==> src/rtl/cars_pkg.sv <==
// Shared constants for the traffic-lane motion block: lane geometry, timing, start positions.
// Pure declarations; no logic.
package cars_pkg;

    localparam int BLOCKSIZE = 32;

    localparam logic [2:0] SLOT_L4C0 = 3'd4;
    localparam logic [2:0] SLOT_L4C1 = 3'd5;
    localparam logic [2:0] SLOT_LAST = 3'd6;

    typedef enum logic [1:0] {IDLE, RUN, DONE} state_e;
    typedef enum logic {DIR_LEFT, DIR_RIGHT} dir_e;

    // Slots 4 and 5 are both cars of lane 4; slot 6 is lane 5.
    function automatic logic [2:0] slot_lane(input logic [2:0] slot);
        case (slot)
            3'd5:    slot_lane = 3'd4;
            3'd6:    slot_lane = 3'd5;
            default: slot_lane = slot;
        endcase
    endfunction

    function automatic logic [9:0] lane_len(input logic [2:0] lane);
        case (lane)
            3'd1:    lane_len = 10'(2 * BLOCKSIZE);
            3'd3:    lane_len = 10'(3 * BLOCKSIZE);
            3'd5:    lane_len = 10'(2 * BLOCKSIZE);
            default: lane_len = 10'(BLOCKSIZE);
        endcase
    endfunction

    function automatic dir_e lane_dir(input logic [2:0] lane);
        case (lane)
            3'd1, 3'd3, 3'd5: lane_dir = DIR_RIGHT;
            default:          lane_dir = DIR_LEFT;
        endcase
    endfunction

    // Period minus one: the frame-counter value on which the lane moves.
    function automatic logic [1:0] lane_last(input logic [2:0] lane);
        case (lane)
            3'd1:    lane_last = 2'd1;
            3'd3:    lane_last = 2'd2;
            3'd4:    lane_last = 2'd1;
            default: lane_last = 2'd0;
        endcase
    endfunction

    function automatic logic [2:0] lane_base_step(input logic [2:0] lane);
        case (lane)
            3'd2, 3'd3: lane_base_step = 3'd2;
            default:    lane_base_step = 3'd1;
        endcase
    endfunction

    function automatic logic [9:0] init_x(input logic [2:0] slot);
        case (slot)
            3'd0:    init_x = 10'd200;
            3'd1:    init_x = 10'd300;
            3'd2:    init_x = 10'd400;
            3'd3:    init_x = 10'd150;
            3'd4:    init_x = 10'd120;
            3'd5:    init_x = 10'd344;
            default: init_x = 10'd250;
        endcase
    endfunction

endpackage

==> src/rtl/cars_motion_if.sv <==
// Control inputs and per-vehicle position/length outputs of the lane motion block.
interface cars_motion_if;
    logic       frame_tick;
    logic       enable;
    logic       restart;
    logic [1:0] level;
    logic [9:0] lane0_car0_x;
    logic [9:0] lane1_car0_x;
    logic [9:0] lane2_car0_x;
    logic [9:0] lane3_car0_x;
    logic [9:0] lane4_car0_x;
    logic [9:0] lane4_car1_x;
    logic [9:0] lane5_car0_x;
    logic [9:0] lane0_length;
    logic [9:0] lane1_length;
    logic [9:0] lane2_length;
    logic [9:0] lane3_length;
    logic [9:0] lane4_length;
    logic [9:0] lane5_length;
    logic       update_done;

    modport master (
        output frame_tick, enable, restart, level,
        input  lane0_car0_x, lane1_car0_x, lane2_car0_x, lane3_car0_x,
               lane4_car0_x, lane4_car1_x, lane5_car0_x,
               lane0_length, lane1_length, lane2_length, lane3_length,
               lane4_length, lane5_length, update_done
    );

    modport slave (
        input  frame_tick, enable, restart, level,
        output lane0_car0_x, lane1_car0_x, lane2_car0_x, lane3_car0_x,
               lane4_car0_x, lane4_car1_x, lane5_car0_x,
               lane0_length, lane1_length, lane2_length, lane3_length,
               lane4_length, lane5_length, update_done
    );
endinterface

==> src/rtl/cars_motion_lane_step.sv <==
// Next left-x of one vehicle, wrapping at the playfield edges.
// Latency: combinational.  Backpressure: none.
module lane_step
    import cars_pkg::*;
#(
    parameter int X_LEFT  = 96,
    parameter int X_RIGHT = 544
) (
    input  logic [9:0] x,
    input  logic [2:0] step,
    input  logic [9:0] length,
    input  dir_e       dir,
    output logic [9:0] nx
);

    logic [10:0] sum;
    logic [10:0] thresh;

    // 11-bit terms so neither the sum nor the left threshold can wrap.
    assign sum    = {1'b0, x} + {8'd0, step};
    assign thresh = 11'(X_LEFT) - {1'b0, length} + {8'd0, step};

    always_comb begin
        nx = x;
        if (dir == DIR_RIGHT) begin
            if (sum >= 11'(X_RIGHT)) nx = 10'(X_LEFT) - length;
            else                     nx = sum[9:0];
        end else begin
            if ({1'b0, x} < thresh)  nx = 10'(X_RIGHT);
            else                     nx = x - {7'd0, step};
        end
    end

endmodule

==> src/rtl/cars_motion.sv <==
// Per-frame lane motion: updates seven vehicle positions one slot per cycle.
// Latency: slot k lands at end of cycle t+1+k after tick t; update_done in t+8.
// Backpressure: none; ticks outside IDLE are dropped.
module cars_motion
    import cars_pkg::*;
#(
    parameter int X_OFFSET_LEFT  = 96,
    parameter int X_OFFSET_RIGHT = 544
) (
    input  logic          clk,
    input  logic          reset_n,
    cars_motion_if.slave  bus
);

    state_e     state;
    logic [2:0] slot;
    logic [9:0] pos [7];
    logic [1:0] cnt [6];
    logic       move_l4;
    logic       update_done_q;

    logic [2:0] lane;
    logic [2:0] step;
    logic [9:0] cur_x;
    logic [9:0] nxt_x;
    logic [1:0] cur_cnt;
    logic       move_now;

    assign lane = slot_lane(slot);
    assign step = lane_base_step(lane) + {1'b0, bus.level};

    always_comb begin
        cur_x   = pos[6];
        cur_cnt = cnt[5];
        case (slot)
            3'd0: begin cur_x = pos[0]; cur_cnt = cnt[0]; end
            3'd1: begin cur_x = pos[1]; cur_cnt = cnt[1]; end
            3'd2: begin cur_x = pos[2]; cur_cnt = cnt[2]; end
            3'd3: begin cur_x = pos[3]; cur_cnt = cnt[3]; end
            3'd4: begin cur_x = pos[4]; cur_cnt = cnt[4]; end
            3'd5: begin cur_x = pos[5]; cur_cnt = cnt[4]; end
            default: ;
        endcase
    end

    // The second lane-4 car follows the first car's decision from the previous slot.
    assign move_now = (slot == SLOT_L4C1) ? move_l4 : (cur_cnt == lane_last(lane));

    lane_step #(
        .X_LEFT  (X_OFFSET_LEFT),
        .X_RIGHT (X_OFFSET_RIGHT)
    ) u_lane_step (
        .x      (cur_x),
        .step   (step),
        .length (lane_len(lane)),
        .dir    (lane_dir(lane)),
        .nx     (nxt_x)
    );

    always_ff @(posedge clk or negedge reset_n) begin
        if (!reset_n) begin
            state         <= IDLE;
            slot          <= 3'd0;
            move_l4       <= 1'b0;
            update_done_q <= 1'b0;
            for (int i = 0; i < 7; i++) pos[i] <= init_x(3'(i));
            for (int j = 0; j < 6; j++) cnt[j] <= 2'd0;
        end else if (bus.restart) begin
            state         <= IDLE;
            slot          <= 3'd0;
            move_l4       <= 1'b0;
            update_done_q <= 1'b0;
            for (int i = 0; i < 7; i++) pos[i] <= init_x(3'(i));
            for (int j = 0; j < 6; j++) cnt[j] <= 2'd0;
        end else begin
            case (state)
                IDLE: begin
                    update_done_q <= 1'b0;
                    slot          <= 3'd0;
                    if (bus.frame_tick && bus.enable) state <= RUN;
                end
                RUN: begin
                    for (int i = 0; i < 7; i++)
                        if (move_now && slot == 3'(i)) pos[i] <= nxt_x;
                    if (slot != SLOT_L4C1)
                        for (int j = 0; j < 6; j++)
                            if (lane == 3'(j)) cnt[j] <= move_now ? 2'd0 : cnt[j] + 2'd1;
                    if (slot == SLOT_L4C0) move_l4 <= move_now;
                    if (slot == SLOT_LAST) begin
                        state         <= DONE;
                        slot          <= 3'd0;
                        update_done_q <= 1'b1;
                    end else begin
                        slot <= slot + 3'd1;
                    end
                end
                DONE: begin
                    update_done_q <= 1'b0;
                    state         <= IDLE;
                end
                default: begin
                    update_done_q <= 1'b0;
                    state         <= IDLE;
                end
            endcase
        end
    end

    assign bus.lane0_car0_x = pos[0];
    assign bus.lane1_car0_x = pos[1];
    assign bus.lane2_car0_x = pos[2];
    assign bus.lane3_car0_x = pos[3];
    assign bus.lane4_car0_x = pos[4];
    assign bus.lane4_car1_x = pos[5];
    assign bus.lane5_car0_x = pos[6];

    assign bus.lane0_length = lane_len(3'd0);
    assign bus.lane1_length = lane_len(3'd1);
    assign bus.lane2_length = lane_len(3'd2);
    assign bus.lane3_length = lane_len(3'd3);
    assign bus.lane4_length = lane_len(3'd4);
    assign bus.lane5_length = lane_len(3'd5);

    assign bus.update_done = update_done_q;

endmodule
==> src/flat_wrapper.sv <==
// flat-port wrapper written by rule: the top's interface ports become plain ports
module cars_motion_flat import cars_pkg::*;
#(
    parameter int X_OFFSET_LEFT  = 96,
    parameter int X_OFFSET_RIGHT = 544
)
  (clk, reset_n, bus_frame_tick, bus_enable, bus_restart, bus_level, bus_lane0_car0_x, bus_lane1_car0_x, bus_lane2_car0_x, bus_lane3_car0_x, bus_lane4_car0_x, bus_lane4_car1_x, bus_lane5_car0_x, bus_lane0_length, bus_lane1_length, bus_lane2_length, bus_lane3_length, bus_lane4_length, bus_lane5_length, bus_update_done);
  cars_motion_if bus_i ();
  input  logic clk;
  input  logic reset_n;
  input wire logic [$bits(bus_i.frame_tick)-1:0] bus_frame_tick;
  input wire logic [$bits(bus_i.enable)-1:0] bus_enable;
  input wire logic [$bits(bus_i.restart)-1:0] bus_restart;
  input wire logic [$bits(bus_i.level)-1:0] bus_level;
  output wire logic [$bits(bus_i.lane0_car0_x)-1:0] bus_lane0_car0_x;
  output wire logic [$bits(bus_i.lane1_car0_x)-1:0] bus_lane1_car0_x;
  output wire logic [$bits(bus_i.lane2_car0_x)-1:0] bus_lane2_car0_x;
  output wire logic [$bits(bus_i.lane3_car0_x)-1:0] bus_lane3_car0_x;
  output wire logic [$bits(bus_i.lane4_car0_x)-1:0] bus_lane4_car0_x;
  output wire logic [$bits(bus_i.lane4_car1_x)-1:0] bus_lane4_car1_x;
  output wire logic [$bits(bus_i.lane5_car0_x)-1:0] bus_lane5_car0_x;
  output wire logic [$bits(bus_i.lane0_length)-1:0] bus_lane0_length;
  output wire logic [$bits(bus_i.lane1_length)-1:0] bus_lane1_length;
  output wire logic [$bits(bus_i.lane2_length)-1:0] bus_lane2_length;
  output wire logic [$bits(bus_i.lane3_length)-1:0] bus_lane3_length;
  output wire logic [$bits(bus_i.lane4_length)-1:0] bus_lane4_length;
  output wire logic [$bits(bus_i.lane5_length)-1:0] bus_lane5_length;
  output wire logic [$bits(bus_i.update_done)-1:0] bus_update_done;
  assign bus_i.frame_tick = bus_frame_tick;
  assign bus_i.enable = bus_enable;
  assign bus_i.restart = bus_restart;
  assign bus_i.level = bus_level;
  assign bus_lane0_car0_x = bus_i.lane0_car0_x;
  assign bus_lane1_car0_x = bus_i.lane1_car0_x;
  assign bus_lane2_car0_x = bus_i.lane2_car0_x;
  assign bus_lane3_car0_x = bus_i.lane3_car0_x;
  assign bus_lane4_car0_x = bus_i.lane4_car0_x;
  assign bus_lane4_car1_x = bus_i.lane4_car1_x;
  assign bus_lane5_car0_x = bus_i.lane5_car0_x;
  assign bus_lane0_length = bus_i.lane0_length;
  assign bus_lane1_length = bus_i.lane1_length;
  assign bus_lane2_length = bus_i.lane2_length;
  assign bus_lane3_length = bus_i.lane3_length;
  assign bus_lane4_length = bus_i.lane4_length;
  assign bus_lane5_length = bus_i.lane5_length;
  assign bus_update_done = bus_i.update_done;
  cars_motion #(.X_OFFSET_LEFT(X_OFFSET_LEFT), .X_OFFSET_RIGHT(X_OFFSET_RIGHT)) u_core (.clk(clk), .reset_n(reset_n), .bus(bus_i));
endmodule
==> config.mk <==
export PLATFORM = ihp-sg13g2
export DESIGN_NAME = cars_motion_flat
export DESIGN_NICKNAME = d
export VERILOG_FILES = /design/src/rtl/cars_pkg.sv /design/src/rtl/cars_motion_if.sv /design/src/rtl/cars_motion_lane_step.sv /design/src/rtl/cars_motion.sv /design/src/flat_wrapper.sv
export SDC_FILE = /design/constraint.sdc
export NUM_CORES = 1
export LEC_CHECK = 0
export ABC_AREA = 0
export ABC_CLOCK_PERIOD_IN_PS = 2500
export BUFFER_PORTS_ARGS = -buffer_cell sg13g2_buf_4
export CORE_MARGIN = 20
export CORE_UTILIZATION = 58
export CTS_BUF_LIST = sg13g2_buf_8
export CTS_CLUSTER_DIAMETER = 50
export DETAILED_ROUTE_END_ITERATION = 7
export PLACE_DENSITY = 0.84
export SKIP_LAST_GASP = 1
export SYNTH_ARGS = -nofsm -noshare
export SYNTH_HDL_FRONTEND = slang
export SYNTH_SLANG_ARGS = --single-unit
==> constraint.sdc <==
create_clock -name clk -period 2.5 [get_ports clk]
set_input_delay 0 -clock clk [delete_from_list [all_inputs] [get_ports clk]]
set_output_delay 0 -clock clk [all_outputs]
set_load 0.05 [all_outputs]
Word level (Yosys, flattened, before mapping)

Cells that the tools add are included.
W data, S select, Z words.

Bits of input ports: 7
Output and inout bits: 131
Word-level logic and storage cells: 144
Flip-flop bits (word level): 89

Magnitude comparators: 2
Equal/unequal tests: 16
Reductions and logical operators: 48
Add/subtract/negate cells: 13
Multiplexer cells: 48

Operator list:

| cell                    | count |
|---|---|
| $mux W70                | 2 |
| $mux W10                | 10 |
| $pmux W10 S6            | 1 |
| $mux W12                | 3 |
| $mux W2                 | 16 |
| $reduce_bool A2 Y1      | 16 |
| $reduce_and A2 Y1       | 9 |
| $reduce_and A3 Y1       | 6 |
| $eq A3 B3 Y1 const B    | 5 |
| $pmux W7 S2             | 1 |
| $add A2 B1 Y2 const B   | 6 |
| $eq A3 B2 Y1 const B    | 4 |
| $pmux W3 S2             | 2 |
| $add A10 B3 Y11         | 1 |
| $add A11 B3 Y11         | 1 |
| $ge A11 B10 Y1 const B  | 1 |
| $lt A10 B11 Y1          | 1 |
| $sub A7 B10 Y11 const A | 1 |
| $pmux W2 S5             | 1 |
| $sub A10 B3 Y10         | 1 |
| $sub A7 B10 Y10 const A | 1 |
| $logic_and A1 B1 Y1     | 8 |
| $mux W1                 | 8 |
| $pmux W2 S2             | 2 |
| 13 further kinds        | 20 |

Depth between registers and ports, before layout

Gate-level depths: netlist of the first run.

Depth after elaboration: 13
Mapped depth: 17
Gate-level depth less buffers: 10

Modules after synthesis

Synthesis of the first run repeated with hierarchy kept, for this count alone.

Cells, all modules: 730
Area total of the unflattened synthesis: 10,844.0 sq um

By module, submodules not included:

| module      | instances | sequential area each (sq um) | area an instance (sq um) | cells an instance |
|---|---|---|---|---|
| cars_motion | 1         | 4,360.0                      | 8,908.3                  | 542 |
| lane_step   | 1         | 0.0                          | 1,935.7                  | 188 |

Worst setup path after synthesis of the first run

OpenSTA, ideal clock, no wires.

Path type: register to register
Start point: register u_core.slot[2]
End point: register u_core.pos, in the netlist u_core.bus.lane2_car0_x[1]
Cell stages (with the launch flop): 16
Path slack: 421 ps
Required time: 2,379 ps
Period minus slack after synthesis: 2,079 ps
Path buffers: 5
Setup time: 121 ps
Data arrival time: 1,958 ps
Cells stage by stage: dfrbpq_1 > buf_16 > buf_16 > buf_16 > mux2_1 > a22oi_1 > nand3_1 > nor2_2 > nand3_1 > buf_4 > a221oi_1 > buf_4 > o21ai_1 > a221oi_1 > and2_1 > mux2_1

Word-level cells in the longest chain between the ends: 13
Elaborated cells between the ends (all ways): 42
Classes of those cells: add/sub: 5; order compare: 2; eq/ne: 12; mux: 14; reduce/logical: 9

Ends and longest elaborated chain:

| element                                            | line                                                     | RTL |
|---|---|---|
| start: declaration                                 | cars_motion.sv:16                                        | `logic [2:0] slot;` |
| start signal: assignment                           | cars_motion.sv:94                                        | `slot <= slot + 3'd1;` |
| $eq A3 B3 Y1 (on tied branches)                    | cars_pkg.sv:16, cars_motion.sv:35, cars_motion.sv:47     |  |
| $pmux W3 S2                                        | cars_pkg.sv:16                                           | `case (slot)` |
| $eq A3 B3 Y1, or another cell as far along         | cars_pkg.sv:24, cars_pkg.sv:33                           |  |
| $reduce_or A2 Y1 (on tied branches)                | n/a                                                      |  |
| $pmux W7 S2 or $mux W2 (tied branches)             | cars_pkg.sv:24, cars_pkg.sv:50                           |  |
| $sub A7 B10 Y11 or $add A2 B2 Y3 (tied branches)   | cars_motion_lane_step.sv:21, cars_motion.sv:30           |  |
| $add A11 B3 Y11 or $add A10 B3 Y11 (tied branches) | cars_motion_lane_step.sv:21, cars_motion_lane_step.sv:20 |  |
| $lt A10 B11 Y1 or $ge A11 B10 Y1 (tied branches)   | cars_motion_lane_step.sv:29, cars_motion_lane_step.sv:26 |  |
| $mux W10 (on tied branches)                        | cars_motion_lane_step.sv:29, cars_motion_lane_step.sv:26 |  |
| $mux W10                                           | cars_motion_lane_step.sv:25                              | `if (dir == DIR_RIGHT) begin` |
| $mux W10                                           | cars_motion.sv:84                                        | `if (move_now && slot == 3'(i)) pos[i] <= nxt_x;` |
| $mux W70                                           | cars_motion.sv:76                                        | `case (state)` |
| $mux W70                                           | cars_motion.sv:68                                        | `end else if (bus.restart) begin` |
| end signal: indexed assignment                     | cars_motion.sv:84                                        |  |
| end: declaration                                   | cars_motion.sv:17                                        | `logic [9:0] pos [7];` |

Several ways; a longest one is shown, not always the timed one. The select of a mux whose other input is x is not followed.
A chain may end at the register's enable or synchronous reset.

Worst setup path after layout of the first run

Start point: register u_core.slot[1]
End point: register u_core.pos, in the netlist u_core.bus.lane2_car0_x[8]

Same word-level chain as after synthesis.

==> impl_table.tex, run 1 <==
\begin{tabular}{lr}
\hline
Metric & Value \\
\hline
\multicolumn{2}{l}{\textbf{Worst hold path}} \\
\quad Endpoint of the worst hold path & u\_core.state[0] \\
\quad Type of the most critical hold path & primary input to register \\
\quad Cell depth of the worst min-delay path & 4 \\
\quad Origin of the worst min-delay path & bus\_frame\_tick \\
\multicolumn{2}{l}{\textbf{Synthesis}} \\
\quad Number of instances in the synthesized netlist & 772 \\
\quad Yosys Warn Count & 1 \\
\quad Cell area after synthesis & 10900 sq um \\
\quad Main synth FF type & sg13g2\_dfrbpq\_1 \\
\quad Library cells used by synthesis & 36 \\
\quad Post-Synthesis Mean Instance Area & 14.1 sq um \\
\quad Sequential cell area fraction in the yosys report & 40.1\% \\
\quad Flop and latch count out of synthesis & 89 \\
\multicolumn{2}{l}{\textbf{Worst setup path}} \\
\quad Worst Path Buf+Inv & 2 \\
\quad Arrival time at the worst endpoint & 2.55 ns \\
\quad Slack of the worst reg-to-reg path & 0.07 ns \\
\quad Cell with the biggest individual delay on the critical path & sg13g2\_a221oi\_1 \\
\quad Critical Path Max Stage Delay & 0.27 ns \\
\quad Largest fanout on the critical path & 7 \\
\quad Reg-to-Reg End & u\_core.bus.lane2\_car0\_x[8] \\
\quad Family with the most delay on the worst path & compound AO/OA/AOI/OAI gates \\
\quad Critical path launch point type & register \\
\quad Critical path start-end classification & register to register \\
\quad Worst path most repeated cell & sg13g2\_a221oi\_1 \\
\quad Depth of the worst register-to-register path & 12 \\
\quad Worst path cell trace & buf\_1 > and2\_1 > a22oi\_1 > and2\_1 > a21o\_1 > a221oi\_1 > nand2\_1 > a221oi\_1 > a221oi\_1 > buf\_1 > nor3\_1 > mux2\_1 \\
\quad Critical R2R Launch & u\_core.slot[1] \\
\quad Required time of the critical path & 2.62 ns \\
\quad Critical path capture point type & register \\
\multicolumn{2}{l}{\textbf{Clock network}} \\
\quad Buffer levels on the longest clock path & 2 \\
\quad Number of H-tree branching levels & 4 \\
\quad Insertion delay of the later-clocked pin in the worst-skew pair & 0.24 ns \\
\quad CTS root buffer & sg13g2\_buf\_8 \\
\quad Clock net sink count & 89 \\
\quad Clock tree from TritonCTS & done \\
\quad Number of buffers inserted during clock tree synthesis & 17 \\
\quad Clock-pin slew on the worst setup and hold paths & 0.03 ns \\
\multicolumn{2}{l}{\textbf{Placement}} \\
\quad I/O Buffers & 77 \\
\quad HPWL reported at the end of detailed placement & 23600 microns \\
\quad Placement Cell Area & 12000 sq um \\
\quad Worst setup timing slack at the placement stage & 0.0348 ns \\
\quad Placer Congestion & 0.619 \\
\multicolumn{2}{l}{\textbf{Drt}} \\
\quad Routed wire per std cell & 32.5 microns \\
\quad Number of DRC violations after detailed-routing iteration 0 & 603 \\
\quad Vias after detailed routing & 6294 \\
\quad Metal4 wire length & 2950 microns \\
\quad Metal3 wire length & 12400 microns \\
\quad Via density per instance & 6.91 \\
\quad Post-Route WL & 29600 microns \\
\quad Number of remaining DRC errors & 0 \\
\quad Number of antenna-violating nets in the routed design & 0 \\
\quad Number of detailed-routing iterations run before antenna repair & 5 \\
\quad Routed Metal2 length & 14000 microns \\
\multicolumn{2}{l}{\textbf{Layout}} \\
\quad Inserted Diodes & 0 \\
\quad Design area & 12700 sq um \\
\quad Layout cell share with drive strength beyond 1 & 13.4\% \\
\quad Utilization after layout & 70.2\% \\
\quad Area added between synthesis and finish & 16.4\% \\
\quad Net count, final & 913 \\
\quad Most common library cell in the layout ignoring fill and taps & sg13g2\_dfrbpq\_1 \\
\quad Top library cells by usage in the layout, fill and taps aside & sg13g2\_dfrbpq\_1, sg13g2\_o21ai\_1, sg13g2\_buf\_4, sg13g2\_buf\_1, sg13g2\_nand2\_1 \\
\multicolumn{2}{l}{\textbf{STA}} \\
\quad Relative slew margins & 85.6\% \\
\quad Tightest Pin Transition & 0.360 ns \\
\quad Worst Slack Setup Final & 0.0690 ns \\
\quad Pins over their fanout limit & 1 \\
\quad Final hold violation count & 0 \\
\quad Final critical-path share of the clock period & 97.2\% \\
\quad Worst Skew & 0.0126 ns \\
\quad Final setup violation count & 0 \\
\quad Count of final max-slew check failures & 0 \\
\quad Highest Clock Rate & 411 MHz \\
\quad Minimum clock period & 2.43 ns \\
\multicolumn{2}{l}{\textbf{Floorplan}} \\
\quad Ports placed on the boundary & 138 \\
\quad Initial core utilization & 60.3\% \\
\quad Overall die area & 31300 sq um \\
\quad Die Wd & 177 microns \\
\quad TAP cells & 0 \\
\quad Die height & 177 microns \\
\quad Core Region & 18000 sq um \\
\quad Total number of placement rows & 35 \\
\multicolumn{2}{l}{\textbf{Global route}} \\
\quad Grt Metal2 use & 31.8\% \\
\quad Pin count of the biggest net entering global routing & 17 \\
\quad Wire length of the first global-routing pass & 43700 microns \\
\quad Number of antenna violations at the first check in global routing & 0 \\
\quad Gr busiest metal & Metal2 \\
\quad Routing usage on Metal3 & 18.7\% \\
\quad GRT Overall Usage & 12.5\% \\
\quad Via count of the first global-routing pass & 5870 \\
\quad Metal4 capacity usage during global routing & 1.04\% \\
\quad Global route overflow & 0 \\
\multicolumn{2}{l}{\textbf{Run status}} \\
\quad Status & finished with violations \\
\quad Failing checks & max-fanout violations \\
\multicolumn{2}{l}{\textbf{Power}} \\
\quad Cell leakage power & 419 nW \\
\quad P per Cell Area & 407 nW/um\^{}2 \\
\quad VDD IR-drop max & 6920 uV \\
\multicolumn{2}{l}{\textbf{Flow run}} \\
\quad Max capacitance violation total & 0 \\
\hline
\end{tabular}
==> worst register-to-register path, stage delays in order (launching register included) <==
cell	delay, ns
sg13g2_dfrbpq_1	0.21
sg13g2_buf_1	0.16
sg13g2_and2_1	0.20
sg13g2_a22oi_1	0.14
sg13g2_and2_1	0.17
sg13g2_a21o_1	0.18
sg13g2_a221oi_1	0.27
sg13g2_nand2_1	0.18
sg13g2_a221oi_1	0.20
sg13g2_a221oi_1	0.11
sg13g2_buf_1	0.13
sg13g2_nor3_1	0.21
sg13g2_mux2_1	0.15
==> metal layers <==
layer / up-vias / part of all wire (%)
Metal5: - / 0.79
Metal1: 2866 / -
Metal2: 2874 / 47
Metal4: 33 / 10
Metal3: 521 / 42
==> timing repair <==
item                                   4_1_cts  5_1_grt
hold buffers                                 2        0
setup endpoints to repair                    0       43
resized for setup                            0        6
setup buffers                                0       11
endpoints found under the hold margin        3        0
==> worst max path at each step <==
stage / start / endpoint / slack (ns) / cells past startpoint
2_1_floorplan: u_core.slot[2] / u_core.bus.lane2_car0_x[1] / 0.42 / 15
3_3_place_gp: u_core.slot[1] / u_core.bus.lane2_car0_x[1] / 0.10 / 12
3_5_place_dp: u_core.slot[1] / u_core.bus.lane0_car0_x[9] / 0.03 / 11
4_1_cts: u_core.slot[1] / u_core.bus.lane0_car0_x[1] / 0.01 / 12
5_1_grt: u_core.slot[2] / u_core.bus.lane2_car0_x[5] / -0.02 / 14
6_report: u_core.slot[1] / u_core.bus.lane2_car0_x[8] / 0.07 / 12
==> power by group <==
part,switching [mW],internal (mW)
clock network,0.388,0.504
logic,1.20,0.643
registers,0.154,2.25
==> metrics by stage <==
| stage | total power, mW | std cells | TNS, ns | hold WS [ns] |
|---|---|---|---|---|
| after floorplan | 3.56 | 830 | 0 | 0.0970 |
| after global placement | 4.13 | 874 | 0 | 0.187 |
| after detailed placement | 4.17 | 874 | 0 | 0.210 |
| after CTS | 5.06 | 900 | 0 | 0.0427 |
| after global routing | 5.31 | 911 | -0.0325 | 0.0618 |
| final | 5.14 | 911 | 0 | 0.0560 |
==> registers in the layout, summed over array words and instances, names as in the netlist <==
name and count:
u_core.bus.lane4_car1_x 10, u_core.bus.lane2_car0_x 10, u_core.state 2, u_core.move_l4 1, u_core.slot 3, u_core.bus.lane3_car0_x 10, u_core.bus.lane4_car0_x 10, u_core.bus.lane5_car0_x 10
u_core.bus.update_done 1, u_core.bus.lane0_car0_x 10, u_core.bus.lane1_car0_x 10, u_core.cnt 12
==> cell usage after synthesis (7+ instances only) <==
master / count / area [sq um]
sg13g2_a21o_1: 26 / 330
sg13g2_xnor2_1: 8 / 116
sg13g2_nor4_1: 7 / 76.2
sg13g2_o21ai_1: 83 / 753
sg13g2_dfrbpq_1: 89 / 4360
sg13g2_nand3_1: 35 / 318
sg13g2_nand2_1: 70 / 508
sg13g2_nand2b_1: 17 / 154
sg13g2_a22oi_1: 24 / 260
sg13g2_nor2_1: 46 / 334
sg13g2_a21oi_1: 55 / 499
sg13g2_a221oi_1: 15 / 218
sg13g2_nor3_1: 14 / 127
sg13g2_buf_2: 9 / 81.6
sg13g2_buf_1: 103 / 748
sg13g2_mux2_1: 32 / 581
sg13g2_and2_1: 27 / 245
sg13g2_inv_1: 47 / 256
sg13g2_nor2b_1: 16 / 145
==> cell families (layout without fill, tap and decap cells) <==
kind of cell / count (synthesis) / count (layout) / share of synthesized area [%]
DFF: 89 / 89 / 40.1
and+or+nand+nor: 265 / 265 / 21.2
other: 2 / 60 / 0.134
muxes: 34 / 34 / 6.04
AOI/OAI and AO/OA: 203 / 203 / 19.0
buffers and inverters: 171 / 252 / 12.5
xor gates and xnor gates: 8 / 8 / 1.07
==> area by class of cell <==
type | count | area, sq um
multi-input cells | 510 | 5150
clock buffers | 17 | 401
fillers | 842 | 5380
tie cells | 60 | 435
clock inverters | 7 | 38.1
inverters | 49 | 270
repair buffers | 179 | 2000
flip-flops and latches | 89 | 4360
No activity file was read; power rests on OpenSTA's default activity.
==> run 2, diff against run 1 <==
--- a/config.mk
+++ b/config.mk
@@ -8,13 +8,14 @@
 export ABC_AREA = 0
 export ABC_CLOCK_PERIOD_IN_PS = 2500
 export BUFFER_PORTS_ARGS = -buffer_cell sg13g2_buf_4
-export CORE_MARGIN = 20
-export CORE_UTILIZATION = 58
+export CORE_UTILIZATION = 57
 export CTS_BUF_LIST = sg13g2_buf_8
 export CTS_CLUSTER_DIAMETER = 50
 export DETAILED_ROUTE_END_ITERATION = 7
-export PLACE_DENSITY = 0.84
+export PLACE_DENSITY = 0.83
+export SKIP_CTS_REPAIR_TIMING = 1
 export SKIP_LAST_GASP = 1
 export SYNTH_ARGS = -nofsm -noshare
 export SYNTH_HDL_FRONTEND = slang
+export SYNTH_HIERARCHICAL = 1
 export SYNTH_SLANG_ARGS = --single-unit
==> run 2 against run 1 <==
The run still ends with max-fanout violations unresolved. Via count shrank 5.3%. Die area fell by 4.4%. Cell count rose by 4.7%. Largest power group unchanged.
==> impl_table.tex, run 2 <==
\begin{tabular}{lr}
\hline
Metric & Value \\
\hline
\multicolumn{2}{l}{\textbf{Run status}} \\
\quad Status & finished with violations \\
\quad Failing checks & max-fanout violations \\
\multicolumn{2}{l}{\textbf{Drt}} \\
\quad Post-Route WL & 26700 microns \\
\quad Number of DRC violations after detailed-routing iteration 0 & 593 \\
\quad Vias after detailed routing & 5958 \\
\quad Metal4 wire length & 2280 microns \\
\quad Top Layer Used & Metal5 \\
\quad Routed wire per std cell & 28.0 microns \\
\quad Routed Metal2 length & 13200 microns \\
\quad Via density per instance & 6.25 \\
\quad Number of antenna-violating nets in the routed design & 0 \\
\quad Number of remaining DRC errors & 0 \\
\quad Number of detailed-routing iterations run before antenna repair & 5 \\
\quad Metal3 wire length & 11100 microns \\
\multicolumn{2}{l}{\textbf{Layout}} \\
\quad Max FFs per register & 12 \\
\quad Finished Layout Cells & 954 \\
\quad Layout cell share with drive strength beyond 1 & 17.8\% \\
\quad Top library cells by usage in the layout, fill and taps aside & sg13g2\_buf\_1, sg13g2\_tielo, sg13g2\_dfrbpq\_1 \\
\quad Net count, final & 956 \\
\quad Inserted Diodes & 0 \\
\quad Utilization after layout & 71.6\% \\
\quad Area added between synthesis and finish & 23.3\% \\
\quad Most common library cell in the layout ignoring fill and taps & sg13g2\_buf\_1 \\
\quad Largest register by flop count & u\_core/cnt \\
\quad Count of fill cells added during filler insertion & 844 \\
\quad Area occupied by multi-input gates & 5350 sq um \\
\quad Storage cell area & 4360 sq um \\
\multicolumn{2}{l}{\textbf{STA}} \\
\quad Tightest Pin Transition & 0.498 ns \\
\quad Final critical-path share of the clock period & 98.6\% \\
\quad Minimum clock period & 2.47 ns \\
\quad Pins over their fanout limit & 1 \\
\quad Unrepaired setup endpoints after global routing & yes \\
\quad Final setup violation count & 0 \\
\quad Relative slew margins & 80.1\% \\
\quad Final hold violation count & 0 \\
\quad Count of final max-slew check failures & 0 \\
\quad Highest Clock Rate & 406 MHz \\
\quad Worst Skew & 0.00592 ns \\
\multicolumn{2}{l}{\textbf{Worst setup path}} \\
\quad Depth of the worst register-to-register path & 16 \\
\quad Critical path launch point type & register \\
\quad Crit. Startpoint & u\_core/slot[0] \\
\quad Largest fanout on the critical path & 8 \\
\quad Critical path capture point type & register \\
\quad Critical R2R Launch & u\_core/slot[0] \\
\quad Worst path cell trace & buf\_2 > buf\_1 > nand3b\_1 > o21ai\_1 > inv\_1 > nor4\_1 > o21ai\_1 > nand3b\_1 > nand2\_1 > nor4\_2 > a221oi\_1 > buf\_2 > buf\_1 > a22oi\_1 > nor2b\_2 > mux2\_1 \\
\quad Critical Path Max Stage Delay & 0.24 ns \\
\quad Arrival time at the worst endpoint & 2.58 ns \\
\quad Reg-to-Reg End & u\_core/bus.lane2\_car0\_x[9] \\
\quad Required time of the critical path & 2.61 ns \\
\quad Family with the most delay on the worst path & simple AND/OR/NAND/NOR gates \\
\quad Cell with the biggest individual delay on the critical path & sg13g2\_dfrbpq\_2 \\
\quad Critical path start-end classification & register to register \\
\quad Slack of the worst reg-to-reg path & 0.03 ns \\
\quad Worst Path Buf+Inv & 5 \\
\multicolumn{2}{l}{\textbf{Placement}} \\
\quad Cell Count Post-Placement & 889 \\
\quad Placer Congestion & 0.551 \\
\quad I/O Buffers & 77 \\
\quad HPWL reported at the end of detailed placement & 20800 microns \\
\multicolumn{2}{l}{\textbf{Clock network}} \\
\quad Insertion delay of the later-clocked pin in the worst-skew pair & 0.23 ns \\
\quad Clock tree from TritonCTS & done \\
\quad Clock net sink count & 89 \\
\quad Number of H-tree branching levels & 4 \\
\quad Number of buffers inserted during clock tree synthesis & 17 \\
\quad Buffer levels on the longest clock path & 2 \\
\quad Clock-pin slew on the worst setup and hold paths & 0.03 ns \\
\quad CTS root buffer & sg13g2\_buf\_8 \\
\multicolumn{2}{l}{\textbf{Synthesis}} \\
\quad Synthesized-area fraction occupied by ao, oa, aoi and oai cells & 14.2\% \\
\quad Flop and latch count out of synthesis & 89 \\
\quad Most instantiated library cell after synthesis & sg13g2\_dfrbpq\_1 \\
\quad Cell taking the most area after synthesis & sg13g2\_dfrbpq\_1 \\
\quad Post-Synthesis Mean Instance Area & 14.9 sq um \\
\quad Sequential cell area fraction in the yosys report & 40.2\% \\
\quad Mux cell area share after synthesis & 11.0\% \\
\quad Yosys Warn Count & 5 \\
\quad Basic-gate share of the synthesized area counting and, or, nand and nor cells & 19.0\% \\
\quad Synth top area cells & sg13g2\_dfrbpq\_1, sg13g2\_mux2\_1, sg13g2\_o21ai\_1 \\
\quad Cell area after synthesis & 10800 sq um \\
\quad Library cells used by synthesis & 39 \\
\quad Number of instances in the synthesized netlist & 730 \\
\quad Main synth FF type & sg13g2\_dfrbpq\_1 \\
\quad Fraction of synthesized cell area in xor and xnor cells & 3.88\% \\
\quad Main combinational cell family by area after synthesis & simple AND/OR/NAND/NOR gates \\
\quad Commonest cells in the synthesized netlist & sg13g2\_dfrbpq\_1, sg13g2\_buf\_1, sg13g2\_o21ai\_1, sg13g2\_nand2\_1, sg13g2\_mux2\_1 \\
\quad Top cell type's share of synthesized area & 40.2\% \\
\multicolumn{2}{l}{\textbf{Power}} \\
\quad VDD IR-drop max & 3710 uV \\
\quad Cell leakage power & 426 nW \\
\quad P per Cell Area & 312 nW/um\^{}2 \\
\multicolumn{2}{l}{\textbf{Global route}} \\
\quad Via count of the first global-routing pass & 5559 \\
\quad Global route overflow & 0 \\
\quad Number of antenna violations at the first check in global routing & 0 \\
\quad Pin count of the biggest net entering global routing & 17 \\
\quad Wire length of the first global-routing pass & 39600 microns \\
\quad GRT Overall Usage & 11.5\% \\
\multicolumn{2}{l}{\textbf{Floorplan}} \\
\quad Total number of placement rows & 36 \\
\quad Die Wd & 173 microns \\
\quad Core Region & 18700 sq um \\
\quad Initial core utilization & 58.1\% \\
\quad TAP cells & 0 \\
\quad Overall die area & 29900 sq um \\
\quad Ports placed on the boundary & 138 \\
\quad Die height & 173 microns \\
\multicolumn{2}{l}{\textbf{Flow run}} \\
\quad Max capacitance violation total & 0 \\
\multicolumn{2}{l}{\textbf{Worst hold path}} \\
\quad Endpoint of the worst hold path & u\_core/state[0] \\
\quad Cell depth of the worst min-delay path & 4 \\
\quad Origin of the worst min-delay path & bus\_frame\_tick \\
\quad Type of the most critical hold path & primary input to register \\
\hline
\end{tabular}
## run 2: worst max-delay path by stage
stage	end	slack, ns	cells after the start
detailed placement	u_core/bus.lane1_car0_x[0]	-0.09	15
global route	u_core/bus.lane2_car0_x[9]	-0.14	17
CTS	u_core/bus.lane1_car0_x[0]	-0.12	16
global placement	u_core/bus.lane2_car0_x[9]	0.03	17
finish	u_core/bus.lane2_car0_x[9]	0.03	16
floorplan	u_core/bus.lane2_car0_x[9]	0.01	18
## run 2: final cells by class
| type | instances | area share, % |
|---|---|---|
| Sequential cell | 89 | 32.6 |
| Inverter | 51 | 2.09 |
| Tie cell | 95 | 5.16 |
| Multi-Input combinational cell | 484 | 40.0 |
| Timing Repair Buffer | 211 | 16.8 |
| Clock inverter | 7 | 0.285 |
| Clock buffer | 17 | 3.00 |
## run 2: routing by layer
layer   vias to the layer above  track usage [%]
Metal1                     2830                -
Metal2                     2731             29.8
Metal3                      384             17.2
Metal4                       13            0.509
Metal5                        -                0
## run 2: per-stage QoR
step                      setup WS [ns]  hold WS (ns)  TNS, ns  power (mW)  cell area [sq um]
after detailed placement        -0.0904         0.151    -1.37        3.22              12400
after CTS                        -0.116       -0.0949    -2.38        4.08              12900
final                            0.0341        0.0373        0        4.17              13400
after global placement           0.0251         0.150        0        3.19              12400
after floorplan                  0.0124        0.0970        0        2.92              11500
after global routing             -0.140        0.0238    -3.74        4.32              13400
## run 2: worst reg2reg max path, delay by kind of cell (launching register included)
family,cells,stage delay (ns)
muxes,1,0.14
buffers and inverters,5,0.54
DFF,1,0.24
AOI/OAI and AO/OA,4,0.51
and+or+nand+nor,6,0.91
## run 2: cell families after synthesis
group / Yosys count
other: 2
AND/OR/NAND/NOR: 239
flip-flops: 89
XOR/XNOR: 29
multiplexers: 60
buffers and inverters: 155
AO/OA/AOI/OAI: 156
## run 2: where the power goes
group | switching (mW) | total, mW | internal (mW)
Clock | 0.365 | 0.868 | 0.503
Combinational | 0.708 | 1.14 | 0.432
Sequential | 0.0742 | 2.16 | 2.09
Total | 1.15 | 4.17 | 3.02
==> run 3, diff against run 2 <==
--- a/config.mk
+++ b/config.mk
@@ -8,13 +8,14 @@
 export ABC_AREA = 0
 export ABC_CLOCK_PERIOD_IN_PS = 2500
 export BUFFER_PORTS_ARGS = -buffer_cell sg13g2_buf_4
-export CORE_UTILIZATION = 57
+export CELL_PAD_IN_SITES_DETAIL_PLACEMENT = 1
+export CELL_PAD_IN_SITES_GLOBAL_PLACEMENT = 1
+export CORE_UTILIZATION = 45
 export CTS_BUF_LIST = sg13g2_buf_8
 export CTS_CLUSTER_DIAMETER = 50
 export DETAILED_ROUTE_END_ITERATION = 7
-export PLACE_DENSITY = 0.83
+export PLACE_DENSITY = 0.84
 export SKIP_CTS_REPAIR_TIMING = 1
-export SKIP_LAST_GASP = 1
 export SYNTH_ARGS = -nofsm -noshare
 export SYNTH_HDL_FRONTEND = slang
 export SYNTH_HIERARCHICAL = 1
==> run 3 against run 2 <==
The run still ends with max-fanout violations unresolved. Global-route usage decreased by 0.59 points. Sequential share of layout area decreased by 0.41 points. Register-to-register slack improved by 0.03 ns. Clock skew increased by 0.00074 ns. Sequential power about the same. Clock power increased by 1%. Worst setup slack improved by 0.025 ns. First-iteration DRC count decreased by 17%. Combinational power increased by 4%.
==> impl_table.tex, run 3 (synthesized netlist as in run 2, its figures left out) <==
\begin{tabular}{lr}
\hline
Metric & Value \\
\hline
\multicolumn{2}{l}{\textbf{Global route}} \\
\quad Number of antenna violations at the first check in global routing & 0 \\
\quad Pin count of the biggest net entering global routing & 17 \\
\quad Global route overflow & 0 \\
\quad Via count of the first global-routing pass & 5928 \\
\quad GRT Overall Usage & 10.9\% \\
\quad Wire length of the first global-routing pass & 44400 microns \\
\multicolumn{2}{l}{\textbf{Layout}} \\
\quad Count of fill cells added during filler insertion & 1621 \\
\quad Design area & 13500 sq um \\
\quad Area added between synthesis and finish & 24.9\% \\
\quad Max FFs per register & 12 \\
\quad Top library cells by usage in the layout, fill and taps aside & sg13g2\_buf\_1, sg13g2\_buf\_4, sg13g2\_tielo \\
\quad Layout cell share with drive strength beyond 1 & 18.7\% \\
\quad Finished Layout Cells & 967 \\
\quad Storage cell area & 4370 sq um \\
\quad Largest register by flop count & u\_core/cnt \\
\quad Net count, final & 969 \\
\quad Area occupied by multi-input gates & 5330 sq um \\
\quad Most common library cell in the layout ignoring fill and taps & sg13g2\_buf\_1 \\
\quad Inserted Diodes & 0 \\
\multicolumn{2}{l}{\textbf{Floorplan}} \\
\quad TAP cells & 0 \\
\quad Initial core utilization & 46.4\% \\
\quad Ports placed on the boundary & 138 \\
\quad Die Wd & 190 microns \\
\quad Overall die area & 36200 sq um \\
\quad Die height & 190 microns \\
\quad Total number of placement rows & 40 \\
\quad Core Region & 23400 sq um \\
\multicolumn{2}{l}{\textbf{Worst setup path}} \\
\quad Required time of the critical path & 2.61 ns \\
\quad Slack of the worst reg-to-reg path & 0.06 ns \\
\quad Arrival time at the worst endpoint & 2.55 ns \\
\quad Critical path capture point type & register \\
\quad Largest fanout on the critical path & 4 \\
\quad Critical path launch point type & register \\
\quad Critical R2R Launch & u\_core/slot[1] \\
\quad Critical path start-end classification & register to register \\
\quad Crit. Startpoint & u\_core/slot[1] \\
\multicolumn{2}{l}{\textbf{STA}} \\
\quad Relative slew margins & 82.5\% \\
\quad Count of final max-slew check failures & 0 \\
\quad Final hold violation count & 0 \\
\quad Worst Skew & 0.00666 ns \\
\quad Final setup violation count & 0 \\
\quad Summed negative setup slack over all endpoints & 0 ns \\
\quad Post-route worst hold slack & 0.0389 ns \\
\quad Minimum clock period & 2.44 ns \\
\quad Pins over their fanout limit & 1 \\
\quad Tightest Pin Transition & 0.440 ns \\
\quad Final critical-path share of the clock period & 97.6\% \\
\quad Highest Clock Rate & 410 MHz \\
\multicolumn{2}{l}{\textbf{Power}} \\
\quad Cell leakage power & 591 nW \\
\quad P per Cell Area & 312 nW/um\^{}2 \\
\quad VDD IR-drop max & 3200 uV \\
\multicolumn{2}{l}{\textbf{Drt}} \\
\quad Number of DRC violations after detailed-routing iteration 0 & 491 \\
\quad Post-Route WL & 30900 microns \\
\quad Number of antenna-violating nets in the routed design & 0 \\
\quad Via density per instance & 6.21 \\
\quad Vias after detailed routing & 6008 \\
\quad Number of detailed-routing iterations run before antenna repair & 5 \\
\quad Number of remaining DRC errors & 0 \\
\quad Routed wire per std cell & 31.9 microns \\
\multicolumn{2}{l}{\textbf{Run status}} \\
\quad Failing checks & max-fanout violations \\
\quad Status & finished with violations \\
\multicolumn{2}{l}{\textbf{Clock network}} \\
\quad Number of buffers inserted during clock tree synthesis & 17 \\
\quad Clock net sink count & 89 \\
\quad Insertion delay of the later-clocked pin in the worst-skew pair & 0.24 ns \\
\quad Number of H-tree branching levels & 4 \\
\quad Clock tree from TritonCTS & done \\
\quad Clock-pin slew on the worst setup and hold paths & 0.03 ns \\
\quad CTS root buffer & sg13g2\_buf\_8 \\
\quad Buffer levels on the longest clock path & 2 \\
\multicolumn{2}{l}{\textbf{Placement}} \\
\quad I/O Buffers & 77 \\
\quad Placer Congestion & 0.588 \\
\quad HPWL reported at the end of detailed placement & 24200 microns \\
\quad Cell Count Post-Placement & 909 \\
\quad Placement Cell Area & 12600 sq um \\
\multicolumn{2}{l}{\textbf{Flow run}} \\
\quad Max capacitance violation total & 0 \\
\multicolumn{2}{l}{\textbf{Worst hold path}} \\
\quad Origin of the worst min-delay path & bus\_frame\_tick \\
\quad Type of the most critical hold path & primary input to register \\
\hline
\end{tabular}
run 3: cell types whose count changed in the layout (fill, tap and decap cells not counted), sizes merged:
| cell | delta |
|---|---|
| buf | +12 |
| dlygate4sd3 | +1 |
run 3: path summary, 6_finish.rpt:
check / end / depth (start not counted)
setup / recovery: u_core/bus.lane3_car0_x[1] / 20
hold / removal: u_core/state[0] / 4
setup reg to reg: u_core/bus.lane3_car0_x[1] / 20
hold reg to reg: u_core/cnt[9] / 1
max in group asynchronous: u_core/bus.lane0_car0_x[1] / 5
min in group asynchronous: u_core/cnt[7] / 2
run 3: worst max-delay path: stages, from the launching register on:
cell,delay [ns]
sg13g2_dfrbpq_2,0.20
sg13g2_buf_8,0.08
sg13g2_nor2b_2,0.04
sg13g2_a21oi_1,0.04
sg13g2_o21ai_1,0.14
sg13g2_a221oi_1,0.11
sg13g2_inv_1,0.08
sg13g2_buf_2,0.10
sg13g2_a22oi_1,0.08
sg13g2_o21ai_1,0.17
sg13g2_nand4_1,0.22
sg13g2_a21o_2,0.22
sg13g2_buf_2,0.09
sg13g2_o21ai_1,0.12
sg13g2_o21ai_1,0.07
sg13g2_and2_1,0.08
sg13g2_o21ai_1,0.04
sg13g2_o21ai_1,0.12
sg13g2_buf_2,0.10
sg13g2_nor2_2,0.07
sg13g2_mux2_1,0.13
run 3: layout make-up:
cell class / count / share of cell area [%]
sequential: 89 / 32.2
clock buffer: 17 / 2.96
timing repair buffer: 224 / 18.1
inverter: 51 / 2.06
tie: 95 / 5.09
multi-input combinational: 484 / 39.3
clock inverter: 7 / 0.281
run 3: through the flow:
step / utilization [%] / setup slack [ns] / power, mW
floorplan: - / 0.0124 / 2.92
detailed placement: 54.0 / 0.00514 / 3.27
finish: 58.0 / 0.0592 / 4.22
global route: 58.0 / -0.123 / 4.37
global placement: 54.0 / 0.120 / 3.24
CTS: 55.9 / -0.0360 / 4.14
run 3: per-layer routing:
metal	up-vias	routed length, microns	GRT usage [%]
Metal1	2856	-	-
Metal5	-	8	0
Metal4	2	1890	0.333
Metal3	261	12500	15.8
Metal2	2889	16500	29.0
run 3: report_power, final:
| group | internal [mW] | switching [mW] |
|---|---|---|
| Sequential | 2.09 | 0.0745 |
| Clock | 0.504 | 0.375 |
| Combinational | 0.444 | 0.736 |
